--- config.mk ---
export PLATFORM = ihp-sg13g2
export DESIGN_NAME = gtf_link_bringup_ctrl
export DESIGN_NICKNAME = d
export VERILOG_FILES = /design/src/rtl/gtf_ctrl_pkg.sv /design/src/rtl/syncer_level.sv /design/src/rtl/gtf_link_bringup_ctrl.sv
export SDC_FILE = /design/constraint.sdc
export NUM_CORES = 1
export LEC_CHECK = 0
export BUFFER_PORTS_ARGS = -buffer_cell sg13g2_buf_2
export CAP_MARGIN = 25
export CORE_UTILIZATION = 30
export DETAILED_ROUTE_END_ITERATION = 12
export PLACE_DENSITY = 0.5
export SETUP_SLACK_MARGIN = 0.02
export SYNTH_ARGS = -nofsm -noshare
export SYNTH_HDL_FRONTEND = slang
export SYNTH_SLANG_ARGS = --single-unit
--- constraint.sdc ---
create_clock -name gtf_freerun_clk -period 2.6 [get_ports gtf_freerun_clk]
set_input_delay 0.52 -clock gtf_freerun_clk [delete_from_list [all_inputs] [get_ports gtf_freerun_clk]]
set_output_delay 0.52 -clock gtf_freerun_clk [all_outputs]
set_load 0.05 [all_outputs]
--- src/rtl/gtf_ctrl_pkg.sv ---
// Shared state codes, widths and parameter checks
// for the GTF link bring-up controller.
package gtf_ctrl_pkg;

  localparam logic [2:0] ST_IDLE = 3'd0;
  localparam logic [2:0] ST_RST  = 3'd1;
  localparam logic [2:0] ST_WAIT = 3'd2;
  localparam logic [2:0] ST_QUAL = 3'd3;
  localparam logic [2:0] ST_UP   = 3'd4;
  localparam logic [2:0] ST_FAIL = 3'd5;

  localparam int RETRY_W = 4;
  localparam int LOSS_W  = 16;

  // True when every interval fits an unsigned timer of cnt_w bits.
  function automatic bit cnt_fits(
    input int     cnt_w,
    input longint a,
    input longint b,
    input longint c
  );
    longint lim;
    lim = longint'(1) << cnt_w;
    return (a < lim) && (b < lim) && (c < lim);
  endfunction

endpackage

--- src/rtl/syncer_level.sv ---
// Multi-flop level synchronizer with
// active-low async reset and a reset value.
module syncer_level #(
  parameter int               WIDTH       = 1,
  parameter logic [WIDTH-1:0] RESET_VALUE = '0
) (
  input  logic             clk,
  input  logic             rst_n,
  input  logic [WIDTH-1:0] d,
  output logic [WIDTH-1:0] q
);

  logic [WIDTH-1:0] r_meta;
  logic [WIDTH-1:0] r_sync;

  always_ff @(posedge clk or negedge rst_n) begin
    if (!rst_n) begin
      r_meta <= RESET_VALUE;
      r_sync <= RESET_VALUE;
    end else begin
      r_meta <= d;
      r_sync <= r_meta;
    end
  end

  assign q = r_sync;

endmodule

--- src/rtl/gtf_link_bringup_ctrl.sv ---
// GTF channel bring-up sequencer: reset hold,
// link wait with timeout, stability qualify, retry.
module gtf_link_bringup_ctrl
  import gtf_ctrl_pkg::*;
#(
  parameter int          RESET_CYCLES  = 100,
  parameter logic [31:0] LINK_TIMEOUT  = 32'h0100_0000,
  parameter int          STABLE_CYCLES = 2048,
  parameter int          MAX_RETRY     = 7,
  parameter int          CNT_W         = 32
) (
  input  logic              gtf_freerun_clk,
  input  logic              gtf_sys_rst,
  input  logic              gtf_clk_wiz_locked,
  input  logic              link_status_in,
  input  logic              ctl_enable,
  input  logic              fail_clear,
  output logic              hb_gtwiz_reset_all_out,
  output logic              link_stable,
  output logic              ctl_hwchk_frm_gen_en_out,
  output logic              ctl_hwchk_mon_en_out,
  output logic [2:0]        ctrl_state,
  output logic [RETRY_W-1:0] retry_cnt,
  output logic [LOSS_W-1:0] link_loss_cnt,
  output logic              bringup_fail
);

  localparam logic [CNT_W-1:0] RST_LAST =
    CNT_W'(RESET_CYCLES - 1);
  localparam logic [CNT_W-1:0] TMO_LAST =
    CNT_W'(LINK_TIMEOUT - 32'd1);
  localparam logic [CNT_W-1:0] STB_LAST =
    CNT_W'(STABLE_CYCLES - 1);
  localparam logic [RETRY_W-1:0] RETRY_MAX =
    RETRY_W'(MAX_RETRY);

  if (!cnt_fits(CNT_W, longint'(RESET_CYCLES),
                longint'(LINK_TIMEOUT),
                longint'(STABLE_CYCLES))) begin : g_cnt_w_bad
    $error("CNT_W too narrow for configured intervals");
  end

  logic w_rst_n;
  logic w_locked_s;
  logic w_link_s;

  assign w_rst_n = ~gtf_sys_rst;

  syncer_level #(
    .WIDTH       (1),
    .RESET_VALUE (1'b0)
  ) u_sync_lock (
    .clk   (gtf_freerun_clk),
    .rst_n (w_rst_n),
    .d     (gtf_clk_wiz_locked),
    .q     (w_locked_s)
  );

  syncer_level #(
    .WIDTH       (1),
    .RESET_VALUE (1'b0)
  ) u_sync_link (
    .clk   (gtf_freerun_clk),
    .rst_n (w_rst_n),
    .d     (link_status_in),
    .q     (w_link_s)
  );

  logic [2:0]         r_state;
  logic [CNT_W-1:0]   r_timer;
  logic [RETRY_W-1:0] r_retry;
  logic [LOSS_W-1:0]  r_loss_cnt;
  logic               r_rst_all;
  logic               r_up;
  logic               r_fail;

  logic [2:0]         w_nxt_state;
  logic [CNT_W-1:0]   w_nxt_timer;
  logic [RETRY_W-1:0] w_nxt_retry;
  logic [LOSS_W-1:0]  w_nxt_loss;
  logic               w_att_fail;

  always_comb begin
    w_nxt_state = r_state;
    w_nxt_timer = r_timer;
    w_nxt_retry = r_retry;
    w_nxt_loss  = r_loss_cnt;
    w_att_fail  = 1'b0;

    // Lock/enable drop overrides everything except a latched failure.
    if (r_state != ST_FAIL && (!w_locked_s || !ctl_enable)) begin
      w_nxt_state = ST_IDLE;
      w_nxt_timer = '0;
    end else begin
      unique case (r_state)
        ST_IDLE: begin
          w_nxt_state = ST_RST;
          w_nxt_retry = '0;
          w_nxt_timer = '0;
        end
        ST_RST: begin
          if (r_timer == RST_LAST) begin
            w_nxt_state = ST_WAIT;
            w_nxt_timer = '0;
          end else begin
            w_nxt_timer = r_timer + CNT_W'(1);
          end
        end
        ST_WAIT: begin
          if (w_link_s) begin
            w_nxt_state = ST_QUAL;
            w_nxt_timer = '0;
          end else if (r_timer == TMO_LAST) begin
            w_att_fail = 1'b1;
          end else begin
            w_nxt_timer = r_timer + CNT_W'(1);
          end
        end
        ST_QUAL: begin
          if (!w_link_s) begin
            w_att_fail = 1'b1;
          end else if (r_timer == STB_LAST) begin
            w_nxt_state = ST_UP;
            w_nxt_retry = '0;
            w_nxt_timer = '0;
          end else begin
            w_nxt_timer = r_timer + CNT_W'(1);
          end
        end
        ST_UP: begin
          if (!w_link_s) begin
            w_nxt_state = ST_RST;
            w_nxt_timer = '0;
            if (r_loss_cnt != '1)
              w_nxt_loss = r_loss_cnt + LOSS_W'(1);
          end
        end
        ST_FAIL: begin
          if (fail_clear) begin
            w_nxt_state = ST_IDLE;
            w_nxt_retry = '0;
            w_nxt_timer = '0;
          end
        end
        default: begin
          w_nxt_state = ST_IDLE;
          w_nxt_timer = '0;
        end
      endcase
    end

    if (w_att_fail) begin
      w_nxt_timer = '0;
      if (r_retry == RETRY_MAX) begin
        w_nxt_state = ST_FAIL;
      end else begin
        w_nxt_state = ST_RST;
        w_nxt_retry = r_retry + RETRY_W'(1);
      end
    end
  end

  always_ff @(posedge gtf_freerun_clk or posedge gtf_sys_rst) begin
    if (gtf_sys_rst) begin
      r_state    <= ST_IDLE;
      r_timer    <= '0;
      r_retry    <= '0;
      r_loss_cnt <= '0;
      r_rst_all  <= 1'b1;
      r_up       <= 1'b0;
      r_fail     <= 1'b0;
    end else begin
      r_state    <= w_nxt_state;
      r_timer    <= w_nxt_timer;
      r_retry    <= w_nxt_retry;
      r_loss_cnt <= w_nxt_loss;
      r_rst_all  <= (w_nxt_state == ST_IDLE) ||
                    (w_nxt_state == ST_RST)  ||
                    (w_nxt_state == ST_FAIL);
      r_up       <= (w_nxt_state == ST_UP);
      r_fail     <= (w_nxt_state == ST_FAIL);
    end
  end

  assign hb_gtwiz_reset_all_out   = r_rst_all;
  assign link_stable              = r_up;
  assign ctl_hwchk_frm_gen_en_out = r_up;
  assign ctl_hwchk_mon_en_out     = r_up;
  assign ctrl_state               = r_state;
  assign retry_cnt                = r_retry;
  assign link_loss_cnt            = r_loss_cnt;
  assign bringup_fail             = r_fail;

endmodule

After elaboration in Yosys (flattened, before gate mapping)
Index checks and enable logic that the tools add are counted.
{ "classes": {"n_eq_ne": 18, "muxes": 32, "reduce_logical": 10, "bitwise_logic": 2, "add_sub_neg": 3} }
{ "op_table": {"columns": ["cell", "count"], "rows": [
  ["$mux W32", 9],
  ["$pmux W32 S5", 1],
  ["$add A32 B1 Y32 const B", 1],
  ["$eq A32 B11 Y1 const B", 1],
  ["$eq A32 B24 Y1 const B", 1],
  ["$eq A32 B7 Y1 const B", 1],
  ["$mux W3", 9],
  ["$mux W4", 6],
  ["$pmux W3 S6", 1],
  ["$add A16 B1 Y16 const B", 1],
  ["$ne A16 B16 Y1 const B", 1],
  ["$eq A3 B3 Y1 const B", 4],
  ["$pmux W4 S3", 1],
  ["$ne A4 B4 Y1 const B", 2],
  ["$reduce_and A4 Y1", 2],
  ["$eq A3 B1 Y1 const B", 2],
  ["$eq A3 B2 Y1 const B", 2],
  ["$logic_not A3 Y1", 2],
  ["$ne A5 B4 Y1 const B", 1],
  ["$add A4 B1 Y4 const B", 1],
  ["$eq A4 B3 Y1 const B", 1],
  ["$mux W1", 4],
  ["$ne A4 B3 Y1 const B", 1],
  ["$logic_or A1 B1 Y1", 3],
  ["5 further kinds", 7]
]} }
{ "word_totals": {"out_inout_bits": 28, "in_bits": 6, "reg_bits": 62, "word_cells": 76} }

Logic depth before layout (Yosys ltp)
Gate-level depths: netlist (run 1).
{ "depth": {"ltp_word": 9, "depth_mapped": 9} }

Cells and area by module
A second synthesis (run 1) with hierarchy kept.
{ "hier_totals": {"cells_unflattened": 387, "area_unflattened_um2": 6145.3} }
{ "modules_own_cells": {"columns": ["module", "area_each_um2", "cells_each", "n_inst"], "rows": [
  ["gtf_link_bringup_ctrl", 5949.3, 383, 1],
  ["syncer_level", 98.0, 2, 2]
]} }

Worst setup path after synthesis (run 1)
No wires, ideal clock.
{ "synth_path": {"path_kind": "register to register", "startpoint": "register r_state[2] (netlist: ctrl_state[2])", "endpoint": "register r_loss_cnt[9] (netlist: link_loss_cnt[9])", "t_arrival_ns": 1.392, "required_ns": 2.470, "period_less_slack_ns": 1.522, "slack_ns": 1.078, "n_path_buf": 1, "stages_incl_launch_ff": 8, "setup_time_ns": 0.130, "path_cell_list": "dfrbpq_1 buf_1 nor2b_1 nand3_1 a21oi_1 and2_1 nand4_1 xnor2_1"} }
{ "synth_between": {"elab_chain_len": 4, "elab_cells_between_ends": 5} }
{ "synth_lines": {"columns": ["item", "line_no", "source"], "rows": [
  ["from (decl)", "gtf_link_bringup_ctrl.sv:69", "logic [2:0] r_state;"],
  ["from (signal assigned)", "gtf_link_bringup_ctrl.sv:173", "r_state <= w_nxt_state;"],
  ["$ne A3 B3 Y1", "gtf_link_bringup_ctrl.sv:91", "if (r_state != ST_FAIL && (!w_locked_s || !ctl_enable)) begin"],
  ["$logic_and A1 B1 Y1", "gtf_link_bringup_ctrl.sv:91", null],
  ["$not A1 Y1 (no source line)", null, null],
  ["$reduce_and A4 Y1 (no source line) *", null, null],
  ["to (signal assigned)", "gtf_link_bringup_ctrl.sv:176", "r_loss_cnt <= w_nxt_loss;"],
  ["to (decl)", "gtf_link_bringup_ctrl.sv:72", "logic [LOSS_W-1:0] r_loss_cnt;"]
]} }
Every way passes the cells marked *; elsewhere a longest branch is shown, timed or not.
A chain may end at the register's enable or synchronous reset.

Worst setup path after layout (run 1)
{ "layout_path": {"startpoint": "register r_timer[0]", "endpoint": "register r_timer[30]"} }
{ "layout_between": {"elab_chain_len": 7, "elab_cells_between_ends": 21} }
{ "layout_lines": {"columns": ["item", "line_no", "source"], "rows": [
  ["from (decl)", "gtf_link_bringup_ctrl.sv:70", "logic [CNT_W-1:0] r_timer;"],
  ["from (signal assigned)", "gtf_link_bringup_ctrl.sv:174", "r_timer <= w_nxt_timer;"],
  ["parallel branches: the longest is 7 deep, another holds $add A32 B1 Y32", null, null]
]} }
Parallel ways; which one is timed is not known. The select of a mux whose other input is x is not followed.

==> results of run 1 <==
-- final cells by class --
class,instances,area (um2)
flip-flops and latches,62,3040
fillers,1309,12800
inverters,22,120
clock inverters,2,10.9
multi-input cells,289,2940
clock buffers,17,749
repair buffers,60,495
-- logic make-up (layout without fill, tap and decap cells) --
kind of cell	count (synthesis)	in the layout	share of synthesized area (%)
buffers and inverters	37	101	4.60
and+or+nand+nor	189	189	29.0
muxes	3	3	0.868
xor gates and xnor gates	13	13	3.01
AOI/OAI and AO/OA	84	84	14.0
DFF	62	62	48.5
-- through the flow --
| stage | worst slack [ns] | instances | utilization [%] |
|---|---|---|---|
| after floorplan | 0.785 | 388 | - |
| after global placement | 0.757 | 433 | 32.7 |
| after detailed placement | 0.707 | 433 | 32.7 |
| after CTS | 0.741 | 452 | 36.5 |
| after global routing | 0.539 | 452 | 36.5 |
| final | 0.751 | 452 | 36.5 |
-- state kept, by name (all words and copies together), names as in the netlist --
signal and count:
bringup_fail 1, ctl_hwchk_frm_gen_en_out 1, ctrl_state 3, hb_gtwiz_reset_all_out 1, link_loss_cnt 16, r_timer 32, retry_cnt 4, u_sync_link.q 1
u_sync_link.r_meta 1, u_sync_lock.q 1, u_sync_lock.r_meta 1
-- cells in the final DEF, fill, tap and decap left out, types with 2 or more instances in the layout --
| cell type | count |
|---|---|
| or4_1 | 3 |
| nand4_1 | 19 |
| nor2_1 | 21 |
| and4_1 | 7 |
| inv_1 | 24 |
| and3_1 | 4 |
| nand3b_1 | 8 |
| buf_1 | 27 |
| xnor2_1 | 8 |
| nor2b_1 | 9 |
| nor3_1 | 14 |
| buf_16 | 16 |
| xor2_1 | 5 |
| nand2b_1 | 7 |
| a221oi_1 | 2 |
| and2_1 | 10 |
| nor3_2 | 2 |
| nand3_1 | 27 |
| a22oi_1 | 2 |
| a21oi_1 | 19 |
| nor4_1 | 17 |
| dfrbpq_1 | 62 |
| or3_2 | 2 |
| o21ai_1 | 33 |
| mux2_1 | 3 |
| a21o_1 | 27 |
| buf_2 | 33 |
| nand2_1 | 35 |
-- worst max-delay path by stage --
| stage | from | endpoint | slack, ns |
|---|---|---|---|
| floorplan | gtf_sys_rst | bringup_fail | 0.78 |
| global placement | ctl_enable | r_timer[30] | 0.76 |
| detailed placement | ctl_enable | r_timer[31] | 0.71 |
| CTS | r_timer[0] | r_timer[30] | 0.74 |
| global route | r_timer[0] | r_timer[30] | 0.54 |
| finish | r_timer[0] | r_timer[30] | 0.75 |
-- metal layers --
layer   vias to the layer above  GRT usage [%]
Metal1                     1570              -
Metal2                     1365           13.1
Metal3                       51           8.16
Metal4                        0         0.0281
Metal5                        -              0
-- power breakdown --
part	internal [W]	switching (W)
Clock	0.000920	0.000357
Sequential	0.00129	0.00000261
Combinational	0.0000122	0.0000277
Total	0.00223	0.000387
==> impl_metrics.toml, run 1 <==
[sta]
final.setup_skew_ns = 0.0101
timing_hold_violations_final = 0
fanout_violations = 1
rsz0062_at_grt = "no"
tightest_slew_ns = 0.404
tightest_slew_margin_relative_to_the_limit_pct = 83.9
finalWorstPathRequiredPeriod_ns = 1.85
finalCritPeriodShare_pct = 71.1
setup_violations = 0
slew_viol_final = 0
achievable-frequency_mhz = 541
setup_tns_ns = 0
finalHoldWorstSlack_ns = 0.191

[global_routing]
grt_max_degree = 17
first_global_vias = 3057
groute.usage.overall_pct = 5.19
grt_first_pass_wirelength_um = 19200
grt-ovfl-total = 0
grt_antenna_before_repair = 0

[critical_path]
arrival_ns = 2.02
regToRegStartpoint = "r_timer[0]"
critPathRequiredTime_ns = 2.77
critical_path_class = "reg -> reg"
critical_path_depth = 8
critical-path-top-delay-family = "simple AND/OR/NAND/NOR gates"
crit-reg2reg-capture = "r_timer[30]"
reg2reg_depth = 8
r2r_slack_ns = 0.75
slowest_delay_ns = 0.34
cp_cell_sequence = "nand4_1, or3_2, o21ai_1, and2_1, buf_1, buf_1, o21ai_1, a21o_1"
worst_setup_path_start_kind = "flip-flop"
path_max_fanout = 8
crit_path_top_delay_cell = "nand4_1"
timing.critical_path.buf_inv = 2
cp-end-kind = "flip-flop"

[clocking]
post-cts-setup-buffer-count = 0
clock_tree_from_tritoncts = "done"
cts.clk_slew.worst_paths_ns = 0.03
worstSkewPairLatency_ns = 0.29
htree_levels = 4
numClockSinks = 62
hold_buffers = 0
cts-resized-gates = 0
cts-root-buf = "buf_8"
numCtsBuffers = 17
cts.path.max_buffers = 2

[routing]
wl_metal4_um = 240
metal3_length_um = 5240
detail_route.drc_violations = 0
drt_first_iter_violations = 149
postRouteAntennaNets = 0
route.detailed.vias_per_inst = 6.61
metal2_length_um = 6380
vias = 2986
drt_pre_antenna_iters = 5
drt_wl_total_um = 11900
highest_layer = "Metal4"
routedWlPerCell_um = 26.2

[power_and_ir_drop]
design_power_total_w = 0.00261
power_density_nw_per_um2 = 355
power.static_leakage_nw = 832
peakVddDrop_v = 0.00898

[placement]
port_buffers = 33
dp_hpwl_um = 8790
dpl-instance-area_um2 = 6600
finalWeightedCongestion = 0.480

[logic_synthesis]
netlist_top_cells_count = "dfrbpq_1 (62), nand2_1 (35), o21ai_1 (33), a21o_1 (27), nand3_1 (27)"
synth_ff_type = "dfrbpq_1"
syn_area_um2 = 6270
synth_most_common_cell = "dfrbpq_1"
synth_cells = 388
synth_top_cell_area_share_pct = 48.5
yosysSeqAreaShare_pct = 48.5
avgSynthCellArea_um2 = 16.2
netlist_top_cells_area = "dfrbpq_1 (48%), a21o_1 (5.5%), o21ai_1 (4.8%), nand2_1 (4.1%), nand3_1 (3.9%)"
postSynthRegisterBits = 62
synth.largest_area_cell = "dfrbpq_1"
yosys_warnings = 1
synth_fp_nets = 394
synth.distinct_cells = 34

[min_path]
min_delay_path_depth = 0
worst_min_path_class = "reg -> reg"
hold_path.startpoint = "u_sync_link.r_meta"
worst_hold_path.endpoint = "u_sync_link.q"

[die]
start_util_pct = 31.1
die_height_um = 180
nWellTaps = 0
placeableCoreArea_um2 = 20100
die-width_um = 180
design.die.area_um2 = 32200
io_pins = 34
rows = 37

[flow_run]
drv_cap = 0

[run_status]
failed_checks = "fanout limit"
outcome = "finished with violations"

[final_layout]
area_overhead_of_the_layout_relative_to_synthesis_pct = 17.3
number_of_antenna_diodes = 0
nNetsFinal = 458
final_layout_size_suffix_gt1_share_pct = 12.6
fin_area_um2 = 7360
Power figures use the tool's default switching activity.
==> run 2: changes to the inputs <==
--- a/config.mk
+++ b/config.mk
@@ -5,11 +5,12 @@
 export SDC_FILE = /design/constraint.sdc
 export NUM_CORES = 1
 export LEC_CHECK = 0
+export ABC_AREA = 1
 export BUFFER_PORTS_ARGS = -buffer_cell sg13g2_buf_2
 export CAP_MARGIN = 25
 export CORE_UTILIZATION = 30
 export DETAILED_ROUTE_END_ITERATION = 12
-export PLACE_DENSITY = 0.5
+export PLACE_DENSITY = 0.52
 export SETUP_SLACK_MARGIN = 0.02
 export SYNTH_ARGS = -nofsm -noshare
 export SYNTH_HDL_FRONTEND = slang
==> constraint.sdc (replaced) <==
create_clock -name gtf_freerun_clk -period 1.6 [get_ports gtf_freerun_clk]
set_input_delay 0.32 -clock gtf_freerun_clk [delete_from_list [all_inputs] [get_ports gtf_freerun_clk]]
set_output_delay 0.32 -clock gtf_freerun_clk [all_outputs]
set_load 0.05 [all_outputs]
==> run 2 against run 1 <==
Effect of this change: the flow still finishes with violations (fanout limit); count of clock-buffer cells in the layout unchanged; critical path depth is 3 higher; design area decreased by 0.91%; combinational power up 87%; wire length is 15% lower; area after synthesis down 5.9%; maximum frequency up 27%; critical path type unchanged; non-clock buffer count up 14; highest routed layer unchanged; sequential share of layout area is 0.43 points higher; setup slack worse by 0.61 ns; cell count increased by 6.9%; clock skew decreased by 0.0025 ns.
==> impl_metrics.toml, run 2 <==
[run_status]
outcome = "finished with violations"
failed_checks = "fanout limit"

[global_routing]
grt-ovfl-total = 0
first_global_vias = 2796
grt_max_degree = 17
groute.usage.overall_pct = 4.79
grt_first_pass_wirelength_um = 16700
grt_antenna_before_repair = 0

[logic_synthesis]
synth_cells = 396
synth_fp_nets = 402
synth.largest_area_cell = "dfrbpq_1"
syn_area_um2 = 5900
yosys_warnings = 1
postSynthRegisterBits = 62
synth_top_cell_area_share_pct = 51.5
synth_most_common_cell = "nand2_1"
synth_ff_type = "dfrbpq_1"
synth.distinct_cells = 25
netlist_top_cells_count = "nand2_1 (73), dfrbpq_1 (62), nor2_1 (54), inv_1 (51), nor3_1 (26)"
netlist_top_cells_area = "dfrbpq_1 (51%), nand2_1 (9.0%), nor2_1 (6.6%), xnor2_1 (4.9%), inv_1 (4.7%)"
yosysSeqAreaShare_pct = 51.5
avgSynthCellArea_um2 = 14.9

[die]
start_util_pct = 31.0
die_height_um = 175
die-width_um = 175
rows = 36
nWellTaps = 0
design.die.area_um2 = 30700
placeableCoreArea_um2 = 19000
io_pins = 34

[final_layout]
layout_commonest_cell = "nand2_1"
area_overhead_of_the_layout_relative_to_synthesis_pct = 23.6
number_of_antenna_diodes = 0
largest_register_ffs = 32
top_register_by_number_of_flip_flops = "r_timer"
mostFrequentLayoutCells = "nand2_1 (68), dfrbpq_1 (60), nor2_1 (52), inv_1 (50), buf_2 (38)"
nNetsFinal = 489
final_layout_size_suffix_gt1_share_pct = 19.5
utilization_pct = 38.3
fin_area_um2 = 7290

[power_and_ir_drop]
power.static_leakage_nw = 767
p_sw_share_pct = 14.7
design_power_total_w = 0.00426
p_sw_w = 0.000626
cellInternalPower_w = 0.00364
share_comb_of_total_power_pct = 1.7
peakVddDrop_v = 0.0132
power.sequential.fraction_pct = 49.8
power.share.clock_pct = 48.5
power_density_nw_per_um2 = 585

[critical_path]
path_max_fanout = 5
r2r_slack_ns = 0.14
critPathRequiredTime_ns = 1.77
worst_setup_path_start_kind = "flip-flop"
cp-end-kind = "flip-flop"
critical_path_class = "reg -> reg"
arrival_ns = 1.63

[placement]
finalWeightedCongestion = 0.496
dpl-instance-area_um2 = 6400
port_buffers = 33
dp_hpwl_um = 7580

[clocking]
numCtsBuffers = 17
cts.clk_slew.worst_paths_ns = 0.03
htree_levels = 4
cts.path.max_buffers = 2
numClockSinks = 62
worstSkewPairLatency_ns = 0.30
cts-root-buf = "buf_8"
clock_tree_from_tritoncts = "done"

[routing]
postRouteAntennaNets = 0
drt_first_iter_violations = 109
detail_route.drc_violations = 0
drt_pre_antenna_iters = 4
routedWlPerCell_um = 20.8
vias = 2719
drt_wl_total_um = 10100
route.detailed.vias_per_inst = 5.63

[sta]
final.setup_skew_ns = 0.00763
tightest_slew_margin_relative_to_the_limit_pct = 89.2
slew_viol_final = 0
tightest_slew_ns = 0.271
achievable-frequency_mhz = 685
finalHoldWorstSlack_ns = 0.114
setup_tns_ns = 0
rsz0062_at_grt = "yes"
finalCritPeriodShare_pct = 91.3
finalWorstPathRequiredPeriod_ns = 1.46
setup_violations = 0
fanout_violations = 1
timing_hold_violations_final = 0

[min_path]
worst_min_path_class = "in -> reg"

[flow_run]
drv_cap = 0
==> run 2: area by class of cell <==
class	instances	area, um2
Clock inverter	2	10.9
Timing Repair Buffer	74	646
Inverter	53	301
Multi-Input combinational cell	275	2540
Sequential cell	62	3040
Fill cell	1225	11700
Clock buffer	17	749
==> run 2: layer usage <==
| layer | vias up | routed length (um) | global-route usage [%] | part of all wire [%] |
|---|---|---|---|---|
| Metal5 | - | 0 | 0 | 0 |
| Metal4 | 0 | 131 | 0 | 1.3 |
| Metal1 | 1494 | - | - | - |
| Metal2 | 1196 | 5380 | 11.4 | 53 |
| Metal3 | 29 | 4540 | 8.09 | 45 |
==> run 2: worst max-delay path, cell delays in order (launching register included) <==
cell and delay [ns]:
dfrbpq_1 0.20, nand2_1 0.08, nor2b_2 0.06, nand2_2 0.06
nor3_2 0.16, nand3_1 0.16, nor2b_2 0.10, nand3_1 0.15
nor3_2 0.17, nand2_2 0.08, nand2_2 0.03, nor2b_2 0.09
==> run 2: cell families (layout without fill, tap and decap cells) <==
group | after synthesis | after routing | synth area share [%]
XOR/XNOR | 26 | 26 | 6.40
AND/OR/NAND/NOR | 218 | 218 | 31.0
flip-flops | 62 | 62 | 51.5
AO/OA/AOI/OAI | 31 | 31 | 4.83
buffers and inverters | 59 | 146 | 6.31
==> run 2: path summary, 6_finish.rpt <==
check | depth (start not counted) | endpoint | from
hold / removal | 1 | u_sync_lock.r_meta | gtf_clk_wiz_locked
setup reg to reg | 11 | r_timer[26] | r_timer[5]
min in group asynchronous | 2 | link_loss_cnt[3] | gtf_sys_rst
hold reg to reg | 0 | u_sync_link.q | u_sync_link.r_meta
setup / recovery | 11 | r_timer[26] | r_timer[5]
max in group asynchronous | 4 | r_timer[1] | gtf_sys_rst
==> run 2: repair_timing <==
item,in CTS,in global routing
gates resized for setup,0,19
hold buffers,0,0
setup endpoints to repair,0,47
setup buffers,0,8
==> run 2: stage by stage <==
| step | std cells | setup slack, ns |
|---|---|---|
| finish | 483 | 0.140 |
| global route | 483 | 0.00306 |
| CTS | 475 | 0.0224 |
| detailed placement | 456 | 0.0344 |
| global placement | 456 | 0.0415 |
| floorplan | 396 | 0.0241 |
==> run 2: power groups by stage <==
stage          Sequential [W]  Combinational, W  Clock [W]
2_1_floorplan         0.00214         0.0000451          0
3_3_place_gp          0.00214         0.0000744          0
3_5_place_dp          0.00214         0.0000745          0
4_1_cts               0.00212         0.0000750    0.00210
5_1_grt               0.00212         0.0000859    0.00219
6_report              0.00212         0.0000746    0.00207
==> run 3: changes to the inputs <==
--- a/config.mk
+++ b/config.mk
@@ -10,6 +10,7 @@
 export CAP_MARGIN = 25
 export CORE_UTILIZATION = 30
 export DETAILED_ROUTE_END_ITERATION = 12
+export GPL_TIMING_DRIVEN = 1
 export PLACE_DENSITY = 0.52
 export SETUP_SLACK_MARGIN = 0.02
 export SYNTH_ARGS = -nofsm -noshare
==> constraint.sdc (replaced) <==
create_clock -name gtf_freerun_clk -period 1.6 [get_ports gtf_freerun_clk]
set_input_delay 0.08 -clock gtf_freerun_clk [delete_from_list [all_inputs] [get_ports gtf_freerun_clk]]
set_output_delay 0.08 -clock gtf_freerun_clk [all_outputs]
set_load 0.05 [all_outputs]
==> run 3 against run 2 <==
Effect of this change: sequential cell count did not move; first-iteration DRC count down 21%; worst hold slack worse by 0.035 ns; design area up 0.90%; the flow still finishes with violations (fanout limit); register-to-register slack about the same; count of clock-buffer cells in the layout stayed put; utilization increased by 0.34 points; via count shrank 2.2%; sequential power is essentially flat.
==> impl_metrics.toml, run 3 (same netlist as run 2, synthesis figures left out) <==
[power_and_ir_drop]
peakVddDrop_v = 0.0413
power_density_nw_per_um2 = 576
power.static_leakage_nw = 767
design_power_total_w = 0.00424
p_sw_w = 0.000598
power.sequential.fraction_pct = 50.2
p_sw_share_pct = 14.1
cellInternalPower_w = 0.00364
power.share.clock_pct = 48.1
share_comb_of_total_power_pct = 1.7

[clocking]
htree_levels = 4
worstSkewPairLatency_ns = 0.29
cts-root-buf = "buf_8"
numClockSinks = 62
clock_tree_from_tritoncts = "done"
cts.clk_slew.worst_paths_ns = 0.03
numCtsBuffers = 17
cts.path.max_buffers = 2

[placement]
finalWeightedCongestion = 0.500
port_buffers = 33
dp_hpwl_um = 7540
dpl-instance-area_um2 = 6370

[die]
die_height_um = 175
nWellTaps = 0
io_pins = 34
design.die.area_um2 = 30700
rows = 36
start_util_pct = 31.0
die-width_um = 175
placeableCoreArea_um2 = 19000

[final_layout]
number_of_antenna_diodes = 0
largest_register_ffs = 32
layout_commonest_cell = "nand2_1"
fin_area_um2 = 7350
final_layout_size_suffix_gt1_share_pct = 19.0
layout.filler_cells = 1218
utilization_pct = 38.7
nNetsFinal = 495
area_overhead_of_the_layout_relative_to_synthesis_pct = 24.7
mostFrequentLayoutCells = "nand2_1 (70), nor2_1 (54), inv_1 (52), dfrbpq_1 (52), buf_1 (38)"
top_register_by_number_of_flip_flops = "r_timer"

[global_routing]
grt-ovfl-total = 0
grt_max_degree = 17
groute.usage.overall_pct = 4.49
grt_antenna_before_repair = 0
grt_first_pass_wirelength_um = 16000
first_global_vias = 2725

[sta]
timing_hold_violations_final = 0
achievable-frequency_mhz = 685
finalHoldWorstSlack_ns = 0.0789
rsz0062_at_grt = "yes"
setup_violations = 0
tightest_slew_ns = 0.255
setup_tns_ns = 0
slew_viol_final = 0
final.setup_skew_ns = 0.00715
finalCritPeriodShare_pct = 91.2
tightest_slew_margin_relative_to_the_limit_pct = 89.8
fanout_violations = 1
finalWorstPathRequiredPeriod_ns = 1.46

[run_status]
failed_checks = "fanout limit"
outcome = "finished with violations"

[routing]
drt_pre_antenna_iters = 4
wl_metal4_um = 187
drt_wl_total_um = 9660
detail_route.drc_violations = 0
routedWlPerCell_um = 19.7
route.detailed.vias_per_inst = 5.44
metal2_length_um = 5060
vias = 2660
drt_first_iter_violations = 86
highest_layer = "Metal4"
metal3_length_um = 4400
postRouteAntennaNets = 0

[critical_path]
worst_setup_path_start_kind = "flip-flop"
path_max_fanout = 8
regToRegStartpoint = "link_loss_cnt[0]"
arrival_ns = 1.61
critPathRequiredTime_ns = 1.75
critical_path_class = "reg -> reg"
cp-end-kind = "flip-flop"
timing.critical_path.from = "link_loss_cnt[0]"

[min_path]
worst_min_path_class = "in -> async"

[flow_run]
drv_cap = 0
run 3: repair_timing:
action | 4_1_cts | 5_1_grt
setup buffers | 0 | 12
hold buffers | 2 | 0
setup endpoints to repair | 0 | 32
resized for setup | 0 | 25
endpoints found under the hold margin | 2 | 0
run 3: path summary, 6_finish.rpt:
kind                          cells past startpoint  slack (ns)                 to
max                                              13        0.14  link_loss_cnt[11]
max in group asynchronous                         4        1.02       retry_cnt[3]
min in group gtf_freerun_clk                      5        0.18      ctrl_state[0]
min reg2reg                                       0        0.19      u_sync_lock.q
min                                               2        0.08   link_loss_cnt[0]
max reg2reg                                      13        0.14  link_loss_cnt[11]
run 3: worst max-delay path, stage by stage (launching register included):
cell	delay, ns
dfrbpq_2	0.21
nand2_2	0.08
nor3_2	0.13
nand2_2	0.08
nor2b_2	0.09
nand4_1	0.10
nor2b_1	0.07
nand2_1	0.09
nor2_2	0.08
nand2_1	0.09
nand2_2	0.10
buf_8	0.11
nand2_1	0.05
o21ai_1	0.05
run 3: stage by stage:
step,setup WS [ns],std cells
after detailed placement,0.0647,456
after global routing,-0.00132,489
final,0.140,489
after floorplan,0.0241,396
after CTS,0.0584,477
after global placement,0.108,456
run 3: power groups by stage:
stage                     clock (W)  combinational (W)  sequential (W)
after detailed placement          0          0.0000713         0.00214
after global routing        0.00214          0.0000845         0.00213
after floorplan                   0          0.0000450         0.00214
final                       0.00204          0.0000741         0.00213
after CTS                   0.00208          0.0000746         0.00212
after global placement            0          0.0000719         0.00214
run 3: final cells by class:
class | count | area [um2] | area share, %
clock inverters | 2 | 10.9 | 0.148
flip-flops and latches | 62 | 3060 | 41.5
repair buffers | 80 | 726 | 9.87
clock buffers | 17 | 749 | 10.2
inverters | 53 | 294 | 4.00
multi-input cells | 275 | 2520 | 34.2
run 3: routing by layer:
layer	vias up	global-route usage, %
Metal5	-	0
Metal2	1142	10.5
Metal4	0	0
Metal3	22	7.75
Metal1	1496	-
